===== config.mk =====
export PLATFORM = ihp-sg13g2
export DESIGN_NAME = fsm_symbol_decoder
export DESIGN_NICKNAME = d
export VERILOG_FILES = /design/src/rtl/fsm_symbol_decoder.sv
export SDC_FILE = /design/constraint.sdc
export NUM_CORES = 1
export LEC_CHECK = 0
export BUFFER_PORTS_ARGS = -buffer_cell sg13g2_buf_4
export CAP_MARGIN = 20
export CORE_UTILIZATION = 35
export CTS_CLUSTER_SIZE = 8
export DETAILED_ROUTE_END_ITERATION = 10
export GPL_ROUTABILITY_DRIVEN = 0
export PLACE_DENSITY_LB_ADDON = 0.15
export RECOVER_POWER = 25
export SYNTH_ARGS = -nofsm -noshare
export SYNTH_HDL_FRONTEND = slang
export SYNTH_SLANG_ARGS = --single-unit

===== constraint.sdc =====
create_clock -name clk -period 1.25 [get_ports clk]
set_input_delay 0.25 -clock clk [delete_from_list [all_inputs] [get_ports clk]]
set_output_delay 0.25 -clock clk [all_outputs]
set_load 0.02 [all_outputs]

===== src/rtl/fsm_symbol_decoder.sv =====
// rtl/fsm_symbol_decoder.sv - receive decoder for 3-cycle start/data/guard serial symbols
//
// Acquires symbol alignment from a 0-to-1 edge on din, recovers one data bit
// per symbol (1,b,0), packs bits MSB-first into WORD_W-bit words and presents
// them on a valid/ready handshake. Framing violations drop alignment, discard
// the partial word and bump a saturating error counter.
//
// Ports:
//   clk         rising-edge clock, din sampled every edge
//   rst_n       asynchronous active-low reset
//   din         serial line from the encoder
//   sym_bit     last decoded bit, meaningful while sym_valid=1
//   sym_valid   one-cycle pulse per good symbol
//   data_out    assembled word, first received bit in the MSB
//   data_valid  high while data_out holds an unconsumed word
//   data_ready  consumer accept
//   locked      high while symbol alignment is held
//   frame_err   one-cycle pulse per framing violation
//   overrun     one-cycle pulse when a completed word is dropped
//   err_count   saturating framing error count
module fsm_symbol_decoder #(
  parameter int WORD_W = 8,
  parameter int ERR_W  = 8
) (
  input  logic              clk,
  input  logic              rst_n,
  input  logic              din,
  output logic              sym_bit,
  output logic              sym_valid,
  output logic [WORD_W-1:0] data_out,
  output logic              data_valid,
  input  logic              data_ready,
  output logic              locked,
  output logic              frame_err,
  output logic              overrun,
  output logic [ERR_W-1:0]  err_count
);

  localparam int CNT_W = $clog2(WORD_W);
  localparam logic [CNT_W-1:0] LAST_BIT = CNT_W'(WORD_W - 1);

  typedef enum logic [1:0] {
    HUNT  = 2'd0,
    DATA  = 2'd1,
    GUARD = 2'd2,
    START = 2'd3
  } state_t;

  state_t              state;
  logic                prev;
  logic                cand;
  // Holds the first WORD_W-1 bits of a word; the last bit is appended on load.
  logic [WORD_W-2:0]   shreg;
  logic [CNT_W-1:0]    cnt;

  logic                good_sym;
  logic                bad_sym;
  logic [WORD_W-1:0]   word_next;

  assign good_sym  = (state == GUARD) && !din;
  assign bad_sym   = ((state == GUARD) && din) || ((state == START) && !din);
  assign word_next = {shreg, cand};

  always_ff @(posedge clk or negedge rst_n) begin
    if (!rst_n) begin
      state      <= HUNT;
      prev       <= 1'b1;   // stuck-high line must not look like a rising edge
      cand       <= 1'b0;
      shreg      <= '0;
      cnt        <= '0;
      sym_bit    <= 1'b0;
      sym_valid  <= 1'b0;
      data_out   <= '0;
      data_valid <= 1'b0;
      locked     <= 1'b0;
      frame_err  <= 1'b0;
      overrun    <= 1'b0;
      err_count  <= '0;
    end else begin
      prev      <= din;
      sym_valid <= 1'b0;
      frame_err <= 1'b0;
      overrun   <= 1'b0;

      // Consumption; a same-cycle load below overrides this.
      if (data_valid && data_ready) begin
        data_valid <= 1'b0;
      end

      case (state)
        HUNT:    if (din && !prev) state <= DATA;
        DATA: begin
          cand  <= din;
          state <= GUARD;
        end
        GUARD:   state <= din ? HUNT : START;
        START:   state <= din ? DATA : HUNT;
        default: state <= HUNT;
      endcase

      if (good_sym) begin
        sym_valid <= 1'b1;
        sym_bit   <= cand;
        locked    <= 1'b1;
        if (cnt == LAST_BIT) begin
          cnt   <= '0;
          shreg <= '0;
          if (!data_valid || data_ready) begin
            data_out   <= word_next;
            data_valid <= 1'b1;
          end else begin
            overrun <= 1'b1;
          end
        end else begin
          cnt   <= cnt + CNT_W'(1);
          shreg <= word_next[WORD_W-2:0];
        end
      end

      if (bad_sym) begin
        frame_err <= 1'b1;
        locked    <= 1'b0;
        cnt       <= '0;
        shreg     <= '0;
        if (err_count != '1) begin
          err_count <= err_count + ERR_W'(1);
        end
      end
    end
  end

endmodule


===== ihp-sg13g2_excerpts/config.mk =====
# Excerpt of ihp-sg13g2/config.mk
# The design's config.mk overrides what is set with ?=.
export DONT_USE_CELLS += \
sg13g2_lgcp_1 \
sg13g2_sighold \
sg13g2_slgcp_1 \
sg13g2_dfrbp_2
export CORE_MARGIN ?= 17.5
export PLACE_DENSITY ?= 0.65
export MIN_ROUTING_LAYER    ?= Metal2
export MAX_ROUTING_LAYER    ?= Metal5

===== ihp-sg13g2_excerpts/tech.lef =====
# Excerpt of ihp-sg13g2/lef/sg13g2_tech.lef
LAYER Metal1
  TYPE ROUTING ;
  DIRECTION HORIZONTAL ;
  PITCH 0.42 ;
  WIDTH 0.16 ;
END Metal1
LAYER Metal2
  TYPE ROUTING ;
  DIRECTION VERTICAL ;
  PITCH 0.48 ;
  WIDTH 0.20 ;
END Metal2
LAYER Metal3
  TYPE ROUTING ;
  DIRECTION HORIZONTAL ;
  PITCH 0.42 ;
  WIDTH 0.20 ;
END Metal3
LAYER Metal4
  TYPE ROUTING ;
  DIRECTION VERTICAL ;
  PITCH 0.48 ;
  WIDTH 0.20 ;
END Metal4
LAYER Metal5
  TYPE ROUTING ;
  DIRECTION HORIZONTAL ;
  PITCH 0.42 ;
  WIDTH 0.20 ;
END Metal5
# Excerpt of ihp-sg13g2/lef/sg13g2_stdcell.lef
SITE CoreSite
  CLASS CORE ;
  SIZE 0.48 BY 3.78 ;
END CoreSite

===== ihp-sg13g2_excerpts/setRC.tcl =====
# Excerpt of ihp-sg13g2/setRC.tcl
# kohm/um and pF/um, for estimates until the routed wires are extracted.
set_layer_rc -layer Metal2 -resistance 2.53519E-03 -capacitance 1.69121E-04
set_layer_rc -layer Metal3 -resistance 1.54329E-03 -capacitance 1.82832E-04
set_layer_rc -layer Metal4 -resistance 6.31424E-04 -capacitance 1.66454E-04
set_layer_rc -layer Metal5 -resistance 6.84051E-04 -capacitance 8.57431E-05
set_wire_rc -signal -resistance 2.07259E-03 -capacitance 1.73072E-04
set_wire_rc -clock -resistance 2.48603E-03 -capacitance 1.44812E-04

===== ihp-sg13g2_excerpts/cells.lib =====
/* Parts of the Liberty data used for synthesis and timing (excerpt, values as in the source).
   Cells: for some kinds of gate, the type with the most instances after synthesis of run 1. It also
   covers part of the worst setup path after synthesis of run 1. Delay tables are given for some
   arcs of that path. Where several tables fit an arc's edges, the slowest sets its delay; tables
   that set no delay on this path are left out. The other tables are samples, cut to their first
   index points. Everything else is left out. */
/* ihp-sg13g2/lib/sg13g2_stdcell_typ_1p20V_25C.lib */
library (sg13g2_stdcell_typ_1p20V_25C) {
  delay_model : table_lookup;
  capacitive_load_unit (1,pf);
  leakage_power_unit : "1pW";
  time_unit : "1ns";
  voltage_unit : "1V";
  nom_temperature : 25;
  nom_voltage : 1.2;
  operating_conditions (sg13g2_stdcell_typ_1p20V_25C) {
    process : 1;
    temperature : 25;
    voltage : 1.2;
  }
  lu_table_template (TIMING_DELAY_7x7ds1) {
    variable_1 : input_net_transition;
    variable_2 : total_output_net_capacitance;
  }
  power_lut_template (passive_POWER_7x1ds1) {
    variable_1 : input_transition_time;
  }
  cell (sg13g2_a21o_1) {
    area : 12.7008;
    cell_leakage_power : 158.296;
    pin (X) {
      direction : "output";
      function : "((A1*A2)+B1)";
    }
    pin (A1) {
      direction : "input";
      capacitance : 0.00271758;
    }
    pin (A2) {
      direction : "input";
      capacitance : 0.00280734;
    }
    pin (B1) {
      direction : "input";
      capacitance : 0.00263163;
    }
  }
  cell (sg13g2_and4_1) {
    area : 14.5152;
    pin (X) {
      direction : "output";
      function : "(A*B*C*D)";
      timing () {
        related_pin : "D";
        timing_sense : positive_unate;
        timing_type : combinational;
        cell_rise (TIMING_DELAY_7x7ds1) {
          index_1 ("0.0186, 0.0966, 0.174, 0.3294, 0.6408, 1.263, 2.5074");
          index_2 ("0.001, 0.0234, 0.039, 0.0648, 0.108, 0.18, 0.3");
          values ( \
            "0.139669, 0.222515, 0.268042, 0.340424, 0.460277, 0.659686, 0.992166", \
            "0.167619, 0.250848, 0.296248, 0.368772, 0.488779, 0.688332, 1.02136", \
            "0.188147, 0.272422, 0.317811, 0.390374, 0.51056, 0.710065, 1.04319", \
            "0.219707, 0.306693, 0.352879, 0.425586, 0.545731, 0.74549, 1.07782", \
            "0.266848, 0.358678, 0.406037, 0.478739, 0.599117, 0.799065, 1.13135", \
            "0.328531, 0.433812, 0.482444, 0.556144, 0.67682, 0.876498, 1.209", \
            "0.406744, 0.535035, 0.590055, 0.667628, 0.790693, 0.991839, 1.32368" \
          );
        }
      }
    }
    pin (A) {
      direction : "input";
      capacitance : 0.00236977;
    }
    pin (B) {
      direction : "input";
      capacitance : 0.00249579;
    }
    pin (C) {
      direction : "input";
      capacitance : 0.00249119;
    }
    pin (D) {
      direction : "input";
      capacitance : 0.00249915;
    }
  }
  cell (sg13g2_dfrbpq_1) {
    area : 48.9888;
    cell_leakage_power : 510.516;
    pin (Q) {
      direction : "output";
      function : "IQ";
    }
    pin (CLK) {
      direction : "input";
      capacitance : 0.00276968;
      internal_power () {
        rise_power (passive_POWER_7x1ds1) {
          index_1 ("0.0186, 0.0966, 0.174");
          values ( \
            "0.0110468, 0.0106605, 0.0106869" \
          );
        }
      }
    }
    pin (D) {
      direction : "input";
      capacitance : 0.00141962;
    }
    pin (RESET_B) {
      direction : "input";
      capacitance : 0.00508666;
    }
    ff (IQ,IQN) {
      clear : "RESET_B'";
      clocked_on : "CLK";
      next_state : "D";
    }
  }
  cell (sg13g2_mux2_1) {
    area : 18.144;
    cell_leakage_power : 246.339;
    pin (X) {
      direction : "output";
      function : "(!S*A0)+(S*A1)";
      timing () {
        related_pin : "S";
        timing_sense : negative_unate;
        timing_type : combinational;
        when : "(A0 * !A1)";
        cell_fall (TIMING_DELAY_7x7ds1) {
          index_1 ("0.0186, 0.0966, 0.174, 0.3294, 0.6408, 1.263, 2.5074");
          index_2 ("0.001, 0.0234, 0.039, 0.0648, 0.108, 0.18, 0.3");
          values ( \
            "0.138607, 0.204684, 0.240811, 0.299048, 0.395457, 0.555442, 0.821987", \
            "0.171992, 0.237997, 0.274246, 0.332492, 0.428918, 0.58914, 0.855724", \
            "0.193266, 0.259153, 0.295551, 0.353757, 0.450214, 0.610351, 0.876965", \
            "0.223782, 0.289763, 0.326061, 0.384371, 0.480781, 0.640974, 0.90745", \
            "0.268417, 0.334422, 0.370815, 0.429111, 0.525507, 0.685743, 0.952196", \
            "0.330238, 0.396961, 0.433315, 0.491585, 0.588106, 0.748273, 1.01484", \
            "0.412935, 0.481315, 0.517845, 0.576458, 0.672935, 0.833431, 1.0999" \
          );
        }
      }
    }
    pin (A0) {
      direction : "input";
      capacitance : 0.00278055;
    }
    pin (A1) {
      direction : "input";
      capacitance : 0.00288461;
    }
    pin (S) {
      direction : "input";
      capacitance : 0.00505031;
    }
  }
  cell (sg13g2_nand2_1) {
    area : 7.2576;
    cell_leakage_power : 81.2456;
    pin (Y) {
      direction : "output";
      function : "!(A*B)";
    }
    pin (A) {
      direction : "input";
      capacitance : 0.00288593;
    }
    pin (B) {
      direction : "input";
      capacitance : 0.00297812;
    }
  }
  cell (sg13g2_nor2b_2) {
    area : 12.7008;
    pin (Y) {
      direction : "output";
      function : "!(A+!B_N)";
      timing () {
        related_pin : "A";
        timing_sense : negative_unate;
        timing_type : combinational;
        cell_rise (TIMING_DELAY_7x7ds1) {
          index_1 ("0.0186, 0.0966, 0.174, 0.3294, 0.6408, 1.263, 2.5074");
          index_2 ("0.001, 0.0468, 0.078, 0.1296, 0.216, 0.36, 0.6");
          values ( \
            "0.0307219, 0.166918, 0.257092, 0.405377, 0.653767, 1.06762, 1.75655", \
            "0.0513053, 0.202243, 0.292557, 0.441398, 0.690123, 1.10406, 1.79484", \
            "0.0617032, 0.235822, 0.327424, 0.476224, 0.724669, 1.13937, 1.82792", \
            "0.0761514, 0.293664, 0.394833, 0.548381, 0.797729, 1.21153, 1.90119", \
            "0.0947806, 0.380969, 0.505954, 0.681406, 0.944173, 1.36145, 2.05083", \
            "0.118572, 0.500238, 0.662401, 0.883606, 1.19224, 1.64553, 2.34493", \
            "0.148311, 0.654464, 0.874507, 1.16672, 1.56439, 2.11179, 2.89584" \
          );
        }
      }
    }
    pin (A) {
      direction : "input";
      capacitance : 0.00567165;
    }
    pin (B_N) {
      direction : "input";
      capacitance : 0.00268047;
    }
  }
  cell (sg13g2_o21ai_1) {
    area : 9.072;
    cell_leakage_power : 126.64;
    pin (Y) {
      direction : "output";
      function : "!((A1+A2)*B1)";
    }
    pin (A1) {
      direction : "input";
      capacitance : 0.00337155;
    }
    pin (A2) {
      direction : "input";
      capacitance : 0.0033406;
    }
    pin (B1) {
      direction : "input";
      capacitance : 0.00320963;
    }
  }
}

==> Yosys cells after proc, flatten, opt, wreduce, memory -nomap -nowiden <==
Cells that the tools add are included.
{ "word_totals": {"ff_bits": 36, "input_bits": 4, "out_inout_bits": 22, "wordCells": 56} }
{ "classes": {"addsub": 2, "eq_ne": 6, "n_mux": 21, "reduce_logical": 14} }
{ "ops": {"columns": ["op", "count"], "rows": [
  ["7-bit two-way mux", 3],
  ["1-bit two-way mux", 12],
  ["3-bit two-way mux", 3],
  ["8-bit by 1-bit adder with 8-bit output, second input constant", 1],
  ["8-bit inequality test, second input constant", 1],
  ["2-bit case mux with 4 select lines", 1],
  ["1-bit logical AND", 5],
  ["2-bit equality test, second input constant", 2],
  ["2-bit two-way mux", 2],
  ["3-bit by 1-bit adder with 3-bit output, second input constant", 1],
  ["3-bit equality test, second input constant", 1],
  ["1-bit zero test", 3],
  ["3-bit AND reduction", 1],
  ["2-bit by 1-bit equality test with 1-bit output, second input constant", 1],
  ["2-bit zero test", 1],
  ["1-bit logical OR", 2],
  ["2-bit inequality test, second input constant", 1],
  ["2-bit AND reduction", 1],
  ["2-bit nonzero test", 1]
]} }

==> Depth between registers and ports, before layout <==
Gate-level depths: netlist of run 1.
{ "depth": {"depth_word": 5, "ltp_mapped": 6, "mapped_depth_nobuf": 5} }

==> Worst setup path after synthesis of run 1 <==
No wires, ideal clock.
{ "synth_path": {"path_kind": "flip-flop to flip-flop", "from": "register err_count[2]", "to": "register err_count[6]", "arrival_ns": 0.853, "setup_slack_ns": 0.275, "path_stages_with_launch": 5, "synth_period_minus_slack_ns": 0.975, "path_cell_list": "dfrbpq_1 > nand4_1 > nor2b_2 > and4_1 > mux2_1"} }
{ "synth_via": {"elab_chain_cells": 2, "word_cells_on_any_way": 3} }
{ "synth_lines": {"columns": ["element", "line", "text"], "rows": [
  ["from (decl)", "36", "output logic [ERR_W-1:0] err_count"],
  ["from (signal assigned)", "126", "err_count <= err_count + ERR_W'(1);"],
  ["branches (longest 2 deep; another with 8-bit by 1-bit adder with 8-bit output)", null, null]
]} }
Parallel ways; which one is timed is not known.
A chain may end at the register's enable or synchronous reset.

==> Final worst setup path of run 1 <==
{ "layout_path": {"from": "register state[0]", "to": "register err_count[6]"} }
{ "layout_via": {"elab_chain_cells": 4, "word_cells_on_any_way": 6} }
{ "layout_lines": {"columns": ["element", "line", "text"], "rows": [
  ["from (decl)", "49", "state_t state;"],
  ["from (signal assigned)", "96", "GUARD: state <= din ? HUNT : START;"],
  ["from (signal assigned)", "97", "START: state <= din ? DATA : HUNT;"],
  ["2-bit equality test", "61", "assign bad_sym = ((state == GUARD) && din) || ((state == START) && !din);"],
  ["1-bit logical AND", "61", null],
  ["1-bit logical OR (*)", "61", null],
  ["2-bit AND reduction (no line) (*)", null, null]
]} }
Mark *: on every way between the ends. The rest lies on a longest branch, timed or not.

==> Use of the excerpt's cells after synthesis of run 1 <==
{ "synth_cell_usage": {"columns": ["lib_cell", "count", "total_area_um2"], "rows": [
  ["dfrbpq_1", 36, 1763.6],
  ["mux2_1", 12, 217.7],
  ["o21ai_1", 10, 90.7],
  ["a21o_1", 9, 114.3],
  ["nand2_1", 9, 65.3],
  ["and4_1", 2, 29.0],
  ["nor2b_2", 1, 12.7],
  ["other types (18)", 47, 430.0],
  ["total", 126, 2723.4]
]} }

==> Slew, load and delay along the worst setup path after synthesis of run 1 <==
No wires, ideal clock.
{ "synth_path_start": {"path_kind": "flip-flop to flip-flop", "launch_clock_arrival_ns": 0.0000} }
{ "synth_path_arcs": {"columns": ["lib_cell", "arc", "edge_in_out", "input_slew_ns", "fanout", "load_cap_pF", "cell_delay_ns", "out_arrival_ns"], "rows": [
  ["dfrbpq_1", "CLK->Q", "rise->rise", 0.0000, 5, 0.0322, 0.2368, 0.2368],
  ["nand4_1", "D->Y", "rise->fall", 0.1382, 1, 0.0055, 0.1555, 0.3923],
  ["nor2b_2", "A->Y", "fall->rise", 0.1172, 6, 0.0169, 0.1085, 0.5008],
  ["and4_1", "D->X", "rise->rise", 0.1005, 2, 0.0080, 0.1945, 0.6953],
  ["mux2_1", "S->X", "rise->fall", 0.0601, 1, 0.0014, 0.1576, 0.8529]
]} }
{ "synth_capture": {"arrival_ns": 0.8529, "required_ns": 1.1275, "setup_slack_ns": 0.2746} }

==> results of run 1 <==
-- area by class of cell --
| type | instances | area [µm²] | share of cell area |
|---|---|---|---|
| sequential | 36 | 1764 | 0.5406 |
| multi-input combinational | 80 | 892.7 | 0.2736 |
| timing repair buffer | 33 | 408.2 | 0.1251 |
| clock buffer | 9 | 130.6 | 0.04004 |
| inverter | 8 | 45.36 | 0.01390 |
| clock inverter | 4 | 21.77 | 0.006674 |
-- path summary, 6_finish.rpt --
check / end / slack, ps / from
worst max register to register: err_count[6]$_DFFE_PN0P_ / 190 / state[0]$_DFFE_PN0P_
min in group asynchronous: shreg[0]$_DFFE_PN0P_ / 340 / rst_n
worst max-delay path: err_count[6]$_DFFE_PN0P_ / 190 / state[0]$_DFFE_PN0P_
worst min-delay path: overrun$_DFF_PN0_ / 260 / data_ready
max in group asynchronous: shreg[3]$_DFFE_PN0P_ / 610 / rst_n
worst min register to register: locked$_DFFE_PN0P_ / 300 / locked$_DFFE_PN0P_
-- cell usage in the layout (no fill, tap or decap), drive strengths merged --
master  Yosys  layout
mux2       13      13
and2        2       2
a21oi       5       5
nor3        4       4
nor2        5       5
nand2      10      10
nand2b      2       2
and4        2       2
xnor2       1       1
and3        2       2
dfrbpq     36      36
nor2b       8       8
o21ai      10      10
buf         2      42
a21o        9       9
nand4       1       1
xor2        1       1
nand3       5       5
inv         8      12
-- per-stage QoR --
step,cell area (µm²),util
floorplan,2723,-
global placement,3124,0.4277
detailed placement,3124,0.4277
CTS,3277,0.4486
global route,3262,0.4466
finish,3262,0.4466
-- per-layer routing --
metal	global-route usage	wire length (µm)	part of all wire
Metal2	0.1024	2045	0.52
Metal3	0.06494	1881	0.48
Metal4	0	9	0.0023
Metal5	0	0	0
-- power by group through the flow --
stage,Sequential (W),Combinational [W],Clock (W)
floorplan,0.00217,0.000283,0
global placement,0.00212,0.000606,0
detailed placement,0.00214,0.000610,0
CTS,0.00212,0.000613,0.000552
global route,0.00214,0.000668,0.000605
finish,0.00211,0.000600,0.000534
-- sequential cells by signal, summed over array words and instances, names as in the netlist --
| register | count |
|---|---|
| prev | 1 |
| overrun | 1 |
| cnt | 3 |
| data_out | 8 |
| cand | 1 |
| sym_valid | 1 |
| data_valid | 1 |
| sym_bit | 1 |
| state | 2 |
| shreg | 7 |
| err_count | 8 |
| frame_err | 1 |
| locked | 1 |
-- logic make-up after synthesis --
logic type,synth area share
AO/OA/AOI/OAI,0.09194
XOR/XNOR,0.01066
buffers and inverters,0.02465
flip-flops,0.6476
multiplexers,0.08728
AND/OR/NAND/NOR,0.1379
-- worst max-delay path: stages (launching register included) --
cell	delay, ps
dfrbpq_1	250
xor2_1	150
nor2b_2	180
and4_1	200
mux2_1	160
==> run metrics, run 1 <==
tap cells=0; Worst Tran Pin Value=265.8 ps; Worst R2R Path Depth=4; Avg Inst Size Synth=21.61 µm²; Synth cell types=25; Ys Warns=1; RSZ-0062 raised after global routing=false; Post-CTS Hold Fix Bufs=0; overall power=0.003245 W; synthesized flop and latch total=36; placeable core region=7305 µm²; Fillers=435; post-route setup TNS=0 ps; switching portion of total power=0.2247; Iter 0 DRT Violations=27; initial antenna violation count=0; post-route insts no fill=170; Hold Fails Final Rpt=0; status=completed; Switch Pwr=0.0007292 W; worst hold stages=3; endpoints failing setup=0; Yosys top cell by area=dfrbpq_1; clk sinks=36; sequential share of the synthesized area=0.6476; final net count=172; Worst-path clk slew=40 ps; leading register cell type out of synthesis=dfrbpq_1; Yosys top cell area share=0.6476; DRT Wirelength=3.936 mm; max cap viols=0; ranking of synthesized cells by area=dfrbpq_1, mux2_1, a21o_1; width of the chip=123.2 µm; post-cts gate resize count=0; final worst slack=187.7 ps; post-synthesis cell count=126; Mapped Nets=130; DR vias/cell=5.918; Placed Cells=157; Ports=26; max-fanout violation count=0; crit path time final=1062 ps; pin count of the biggest net entering global routing=9; CP Launch Type=flop; CP Capture Type=flop; GRT Util Overall=0.04066; row count=22; die area=15180 µm²; overflow left after global routing=0; TritonRoute pass-1 iters=4; number of antenna diodes=0; setup bufs post-CTS=0; share of cells above drive strength 1=0.2235; post-route antenna net violation count=0; detailed placement HPWL=2.969 mm; most common cell in the netlist=dfrbpq_1; CTS tree=built; via count=1006; Clock Skews=1.851 ps; WS Path Type=flop to flop; htree depth=3; number of port buffers=25; cts bufs inserted=9; Area Overhead vs Synth=19.79%; worst ir drop on vdd=13.56 mV; Power Internal=0.002515 W; sequential share of power=0.651; clock share of power=0.164; vias in the first global route=1088; CTS root buffer=buf_4; DRC=0; WP data arrival=1170 ps; Initial Utilization=0.3728; Synth Cell Area=2723 µm²; first-pass GRT wire length=6.724 mm; Crit Path Max Fanout=6; Clock Latency Late Sink=220 ps; Final period util=0.8499; Pins Over Slew Limit=0; leakage power=271.2 nW; list of most frequent post-synthesis cells=dfrbpq_1, mux2_1, o21ai_1, a21o_1, nand2_1; min-delay worst type=input port to flop; combinational group share of total power=0.185; CP required=1360 ps; Clock Tree Buf Depth=2; power per cell area=994.6 nW/µm²; DIE HEIGHT=123.2 µm; slew margin rel.=0.8940; Min Hold Slack=256.8 ps; WL/cell=23.15 µm; Fmax=0.9413 GHz; pre-CTS setup slack=121.1 ps
Note: power is estimated with default switching activity, not from simulation.
==> run 2: changes to the inputs <==
==> constraint.sdc (replaced) <==
create_clock -name clk -period 1 [get_ports clk]
set_input_delay 0.2 -clock clk [delete_from_list [all_inputs] [get_ports clk]]
set_output_delay 0.2 -clock clk [all_outputs]
set_load 0.02 [all_outputs]
==> run metrics, run 2 (same netlist as run 1, synthesis figures left out) <==
crit path cell chain=xor2_1 -> nor2b_2 -> and4_1 -> mux2_1 (unchanged); DR vias/cell=5.622 (was 5.918); first-pass GRT wire length=7.063 mm (was 6.724 mm); CP Capture Type=flop (unchanged); placeable core region=7305 µm² (unchanged); cts bufs inserted=9 (unchanged); CP required=1110 ps (was 1360 ps); DIE HEIGHT=123.2 µm (unchanged); slew margin rel.=0.9108 (was 0.8940); initial antenna violation count=0 (unchanged); leakage power=261.0 nW (was 271.2 nW); Initial Utilization=0.3728 (unchanged); share of cells above drive strength 1=0.2394 (was 0.2235); worst ir drop on vdd=9.500 mV (was 13.56 mV); overflow left after global routing=0 (unchanged); number of antenna diodes=0 (unchanged); Area Overhead vs Synth=27.58% (was 19.79%); DRT Wirelength=4.258 mm (was 3.936 mm); htree depth=3 (unchanged); Post-CTS Hold Fix Bufs=0 (unchanged); WL/cell=22.65 µm (was 23.15 µm); TritonRoute pass-1 iters=4 (unchanged); Clock Skews=2.593 ps (was 1.851 ps); power per cell area=1220 nW/µm² (was 994.6 nW/µm²); min-delay worst type=input port to flop (unchanged); CP Launch Type=flop (unchanged); pre-CTS setup slack=-33.16 ps (was 121.1 ps); RSZ-0062 raised after global routing=true (was false); number of port buffers=25 (unchanged); max-fanout violation count=0 (unchanged); die area=15180 µm² (unchanged); status=completed (unchanged); CTS tree=built (unchanged); Fillers=434 (was 435); via count=1057 (was 1006); pin count of the biggest net entering global routing=9 (unchanged); Worst-path clk slew=40 ps (about the same); tap cells=0 (unchanged); WP data arrival=1060 ps (was 1170 ps); final net count=190 (was 172); Power Internal=0.003273 W (was 0.002515 W); max cap viols=0 (unchanged); Switch Pwr=0.0009645 W (was 0.0007292 W); post-route antenna net violation count=0 (unchanged); combinational group share of total power=0.229 (was 0.185); vias in the first global route=1166 (was 1088); CTS root buffer=buf_4 (unchanged); CP max stage delay=200 ps (was 250 ps); Iter 0 DRT Violations=31 (was 27); clk sinks=36 (unchanged); switching portion of total power=0.2276 (was 0.2247); Largest regs=data_out (8), err_count (8), shreg (7) (unchanged); Fmax=1.061 GHz (was 0.9413 GHz); width of the chip=123.2 µm (unchanged); detailed placement HPWL=3.182 mm (was 2.969 mm); clock share of power=0.159 (was 0.164); Pins Over Slew Limit=0 (unchanged); post-route insts no fill=188 (was 170); DRC=0 (unchanged); sequential share of power=0.611 (was 0.651); WS Path Type=flop to flop (unchanged); crit path time final=942.9 ps (was 1062 ps); GRT Util Overall=0.04277 (was 0.04066); row count=22 (unchanged); endpoints failing setup=0 (unchanged); Final period util=0.9429 (was 0.8499); CP max stage cell=dfrbpq_2 (was dfrbpq_1); Crit Path Max Fanout=4 (was 6); final worst slack=57.13 ps (was 187.7 ps); commonest non-fill, non-tap cell in the layout=dfrbpq_1 (unchanged); Ports=26 (unchanged); overall power=0.004237 W (was 0.003245 W); Hold Fails Final Rpt=0 (unchanged); post-route setup TNS=0 ps (unchanged); Worst Tran Pin Value=223.6 ps (was 265.8 ps); Clock Tree Buf Depth=2 (unchanged); Placed Cells=172 (was 157); most frequent cells in the layout=dfrbpq_1, buf_4, buf_1, mux2_1, inv_1 (was dfrbpq_1, buf_4, mux2_1, inv_1, o21ai_1); Clock Latency Late Sink=230 ps (was 220 ps)
## run 2: cell types whose count changed in the layout (fill, tap and decap cells not counted), sizes merged
cell  previous run  this run
buf             42        60
## run 2: repair_timing
item	in CTS	in global routing
setup buffers	0	3
gates resized for setup	0	6
endpoints found under the setup margin	0	10
## run 2: metrics by stage
step / hold WS (ps) / utilization / instance area, µm²
4_1_cts: 166.1 / 0.4690 / 3426
5_1_grt: 206.6 / 0.4757 / 3475
3_3_place_gp: 290.8 / 0.4481 / 3273
2_1_floorplan: 270.3 / - / 2723
3_5_place_dp: 303.3 / 0.4481 / 3273
6_report: 205.9 / 0.4757 / 3475
## run 2: worst paths after layout
path	start	endpoint	slack, ps	cells past startpoint
worst max-delay path	state[0]$_DFFE_PN0P_	err_count[6]$_DFFE_PN0P_	60	4
worst min-delay path	data_ready	overrun$_DFF_PN0_	210	3
worst max register to register	state[0]$_DFFE_PN0P_	err_count[6]$_DFFE_PN0P_	60	4
worst min register to register	locked$_DFFE_PN0P_	locked$_DFFE_PN0P_	310	2
max in group asynchronous	rst_n	cnt[2]$_DFFE_PN0P_	470	2
min in group asynchronous	rst_n	err_count[7]$_DFFE_PN0P_	240	1
## run 2: area by class of cell
class,instances,area [µm²],area share
flip-flops and latches,36,1765,0.5081
multi-input cells,80,901.8,0.2595
repair buffers,51,609.6,0.1755
clock buffers,9,130.6,0.03760
inverters,8,45.36,0.01305
clock inverters,4,21.77,0.006266
## run 2: power by group through the flow
stage | logic [W] | registers, W | clock network [W]
CTS | 0.000943 | 0.00259 | 0.000692
floorplan | 0.000353 | 0.00271 | 0
global placement | 0.000926 | 0.00260 | 0
finish | 0.000972 | 0.00259 | 0.000674
detailed placement | 0.000939 | 0.00261 | 0
global route | 0.00107 | 0.00263 | 0.000753
## run 2: critical path: cells and delay by family, from the launching register on
kind                      cells  cell delay [ps]
and+or+nand+nor               2              330
DFF                           1              200
muxes                         1              160
xor gates and xnor gates      1              130
## run 2: metal layers
| metal | part of all wire | global-route usage | vias up | wire (µm) |
|---|---|---|---|---|
| Metal5 | 0 | 0 | - | 0 |
| Metal4 | 0.0061 | 0 | 0 | 26 |
| Metal3 | 0.46 | 0.06930 | 6 | 1973 |
| Metal2 | 0.53 | 0.1064 | 462 | 2258 |
| Metal1 | - | - | 589 | - |
==> run 3: changes to the inputs <==
--- a/config.mk
+++ b/config.mk
@@ -11,7 +11,6 @@
 export CTS_CLUSTER_SIZE = 8
 export DETAILED_ROUTE_END_ITERATION = 10
 export GPL_ROUTABILITY_DRIVEN = 0
-export PLACE_DENSITY_LB_ADDON = 0.15
 export RECOVER_POWER = 25
 export SYNTH_ARGS = -nofsm -noshare
 export SYNTH_HDL_FRONTEND = slang
==> run metrics, run 3 (same netlist as run 1, synthesis figures left out) <==
detailed placement HPWL=3.131 mm (was 3.182 mm); Clock Latency Late Sink=220 ps (was 230 ps); Hold Fails Final Rpt=0 (unchanged); switching portion of total power=0.2306 (was 0.2276); CP Launch Type=flop (unchanged); leakage power=265.1 nW (was 261.0 nW); RSZ-0062 raised after global routing=true (unchanged); Final Instance Area=3386 µm² (was 3475 µm²); WS Path Type=flop to flop (unchanged); overall power=0.004194 W (was 0.004237 W); Critical Path Start=state[0]$_DFFE_PN0P_ (unchanged); worst ir drop on vdd=10.32 mV (was 9.500 mV); Min Hold Slack=206.3 ps (was 205.9 ps); DRC=0 (unchanged); combinational group share of total power=0.215 (was 0.229); DR vias/cell=5.780 (was 5.622); clk sinks=36 (unchanged); GRT Util Overall=0.04270 (was 0.04277); WL/cell=23.51 µm (was 22.65 µm); max-fanout violation count=0 (unchanged); first-pass GRT wire length=7.149 mm (was 7.063 mm); Worst-path clk slew=40 ps (about the same); row count=22 (unchanged); placeable core region=7305 µm² (unchanged); min-delay src=data_ready (unchanged); CTS tree=built (unchanged); Ports=26 (unchanged); Largest regs=data_out (8), err_count (8), shreg (7) (unchanged); most frequent cells in the layout=dfrbpq_1, buf_4, buf_1, mux2_1, inv_1 (unchanged); pin count of the biggest net entering global routing=9 (unchanged); Crit Path Max Fanout=4 (unchanged); width of the chip=123.2 µm (unchanged); share of cells above drive strength 1=0.2473 (was 0.2394); initial antenna violation count=0 (unchanged); max cap viols=0 (unchanged); die area=15180 µm² (unchanged); CP Capture Type=flop (unchanged); overflow left after global routing=0 (unchanged); TritonRoute pass-1 iters=4 (unchanged); status=completed (unchanged); Post-CTS Hold Fix Bufs=0 (unchanged); endpoints failing setup=0 (unchanged); area of placed instances=3202 µm² (was 3273 µm²); CTS root buffer=buf_4 (unchanged); Worst Tran Pin Value=217.6 ps (was 223.6 ps); Fmax=1.059 GHz (was 1.061 GHz); number of antenna diodes=0 (unchanged); crit path time final=944.0 ps (was 942.9 ps); htree depth=3 (unchanged); via count=1052 (was 1057); DRT Wirelength=4.279 mm (was 4.258 mm); final net count=184 (was 190); FF-to-FF Start=state[0]$_DFFE_PN0P_ (unchanged); Fillers=429 (was 434); clock share of power=0.159 (about the same); Switch Pwr=0.0009671 W (was 0.0009645 W); tap cells=0 (unchanged); Pins Over Slew Limit=0 (unchanged); WP data arrival=1050 ps (was 1060 ps); min-delay worst type=input port to flop (unchanged); commonest non-fill, non-tap cell in the layout=dfrbpq_1 (unchanged); Clock Tree Buf Depth=2 (unchanged); Clock Skews=1.466 ps (was 2.593 ps); vias in the first global route=1183 (was 1166); post-route antenna net violation count=0 (unchanged); CP required=1110 ps (about the same); Initial Utilization=0.3728 (unchanged); DIE HEIGHT=123.2 µm (unchanged); sequential share of power=0.626 (was 0.611); Power Internal=0.003227 W (was 0.003273 W); Final period util=0.9440 (was 0.9429); post-route setup TNS=0 ps (unchanged); cts bufs inserted=9 (unchanged); power per cell area=1239 nW/µm² (was 1220 nW/µm²); slew margin rel.=0.9132 (was 0.9108); Iter 0 DRT Violations=33 (was 31); number of port buffers=25 (unchanged); Area Overhead vs Synth=24.32% (was 27.58%)
run 3: worst paths after layout:
check	end	slack, ps	cells past startpoint
setup / recovery	err_count[6]$_DFFE_PN0P_	60	4
hold / removal	overrun$_DFF_PN0_	210	3
setup reg to reg	err_count[6]$_DFFE_PN0P_	60	4
hold reg to reg	locked$_DFFE_PN0P_	310	2
max in group asynchronous	cnt[2]$_DFFE_PN0P_	420	2
min in group asynchronous	err_count[3]$_DFFE_PN0P_	290	1
run 3: area by class of cell:
cell class / count / area, µm² / area share
Sequential cell: 36 / 1767 / 0.5220
Clock buffer: 9 / 130.6 / 0.03859
Timing Repair Buffer: 45 / 520.7 / 0.1538
Inverter: 8 / 45.36 / 0.01340
Multi-Input combinational cell: 80 / 899.9 / 0.2658
Clock inverter: 4 / 21.77 / 0.006431
run 3: timing repair:
item,4_1_cts,5_1_grt
setup buffers,0,5
setup endpoints to repair,0,21
resized for setup,0,5
run 3: per-layer routing:
metal | up-vias | part of all wire | wire length [µm] | track usage
Metal4 | 0 | 0.018 | 78 | 0.0003056
Metal1 | 574 | - | - | -
Metal3 | 21 | 0.47 | 2016 | 0.07274
Metal2 | 457 | 0.51 | 2184 | 0.1012
Metal5 | - | 0 | 0 | 0
run 3: stage by stage:
stage / utilization / setup slack, ps / cells
6_report: 0.4635 / 55.95 / 182
5_1_grt: 0.4635 / -16.38 / 182
4_1_cts: 0.4593 / 7.969 / 177
3_5_place_dp: 0.4384 / -24.35 / 164
3_3_place_gp: 0.4384 / -3.741 / 164
2_1_floorplan: - / 24.64 / 126
run 3: power groups by stage:
stage / clock network [W] / logic, W / registers, W
global placement: 0 / 0.000846 / 0.00263
global route: 0.000751 / 0.000990 / 0.00266
floorplan: 0 / 0.000353 / 0.00271
detailed placement: 0 / 0.000874 / 0.00264
CTS: 0.000690 / 0.000878 / 0.00262
finish: 0.000668 / 0.000903 / 0.00262
run 3: worst max-delay path, stage by stage (launching register included):
cell and delay [ps]:
dfrbpq_2 210, xor2_1 130, nor2b_2 150, and4_1 170, mux2_1 160
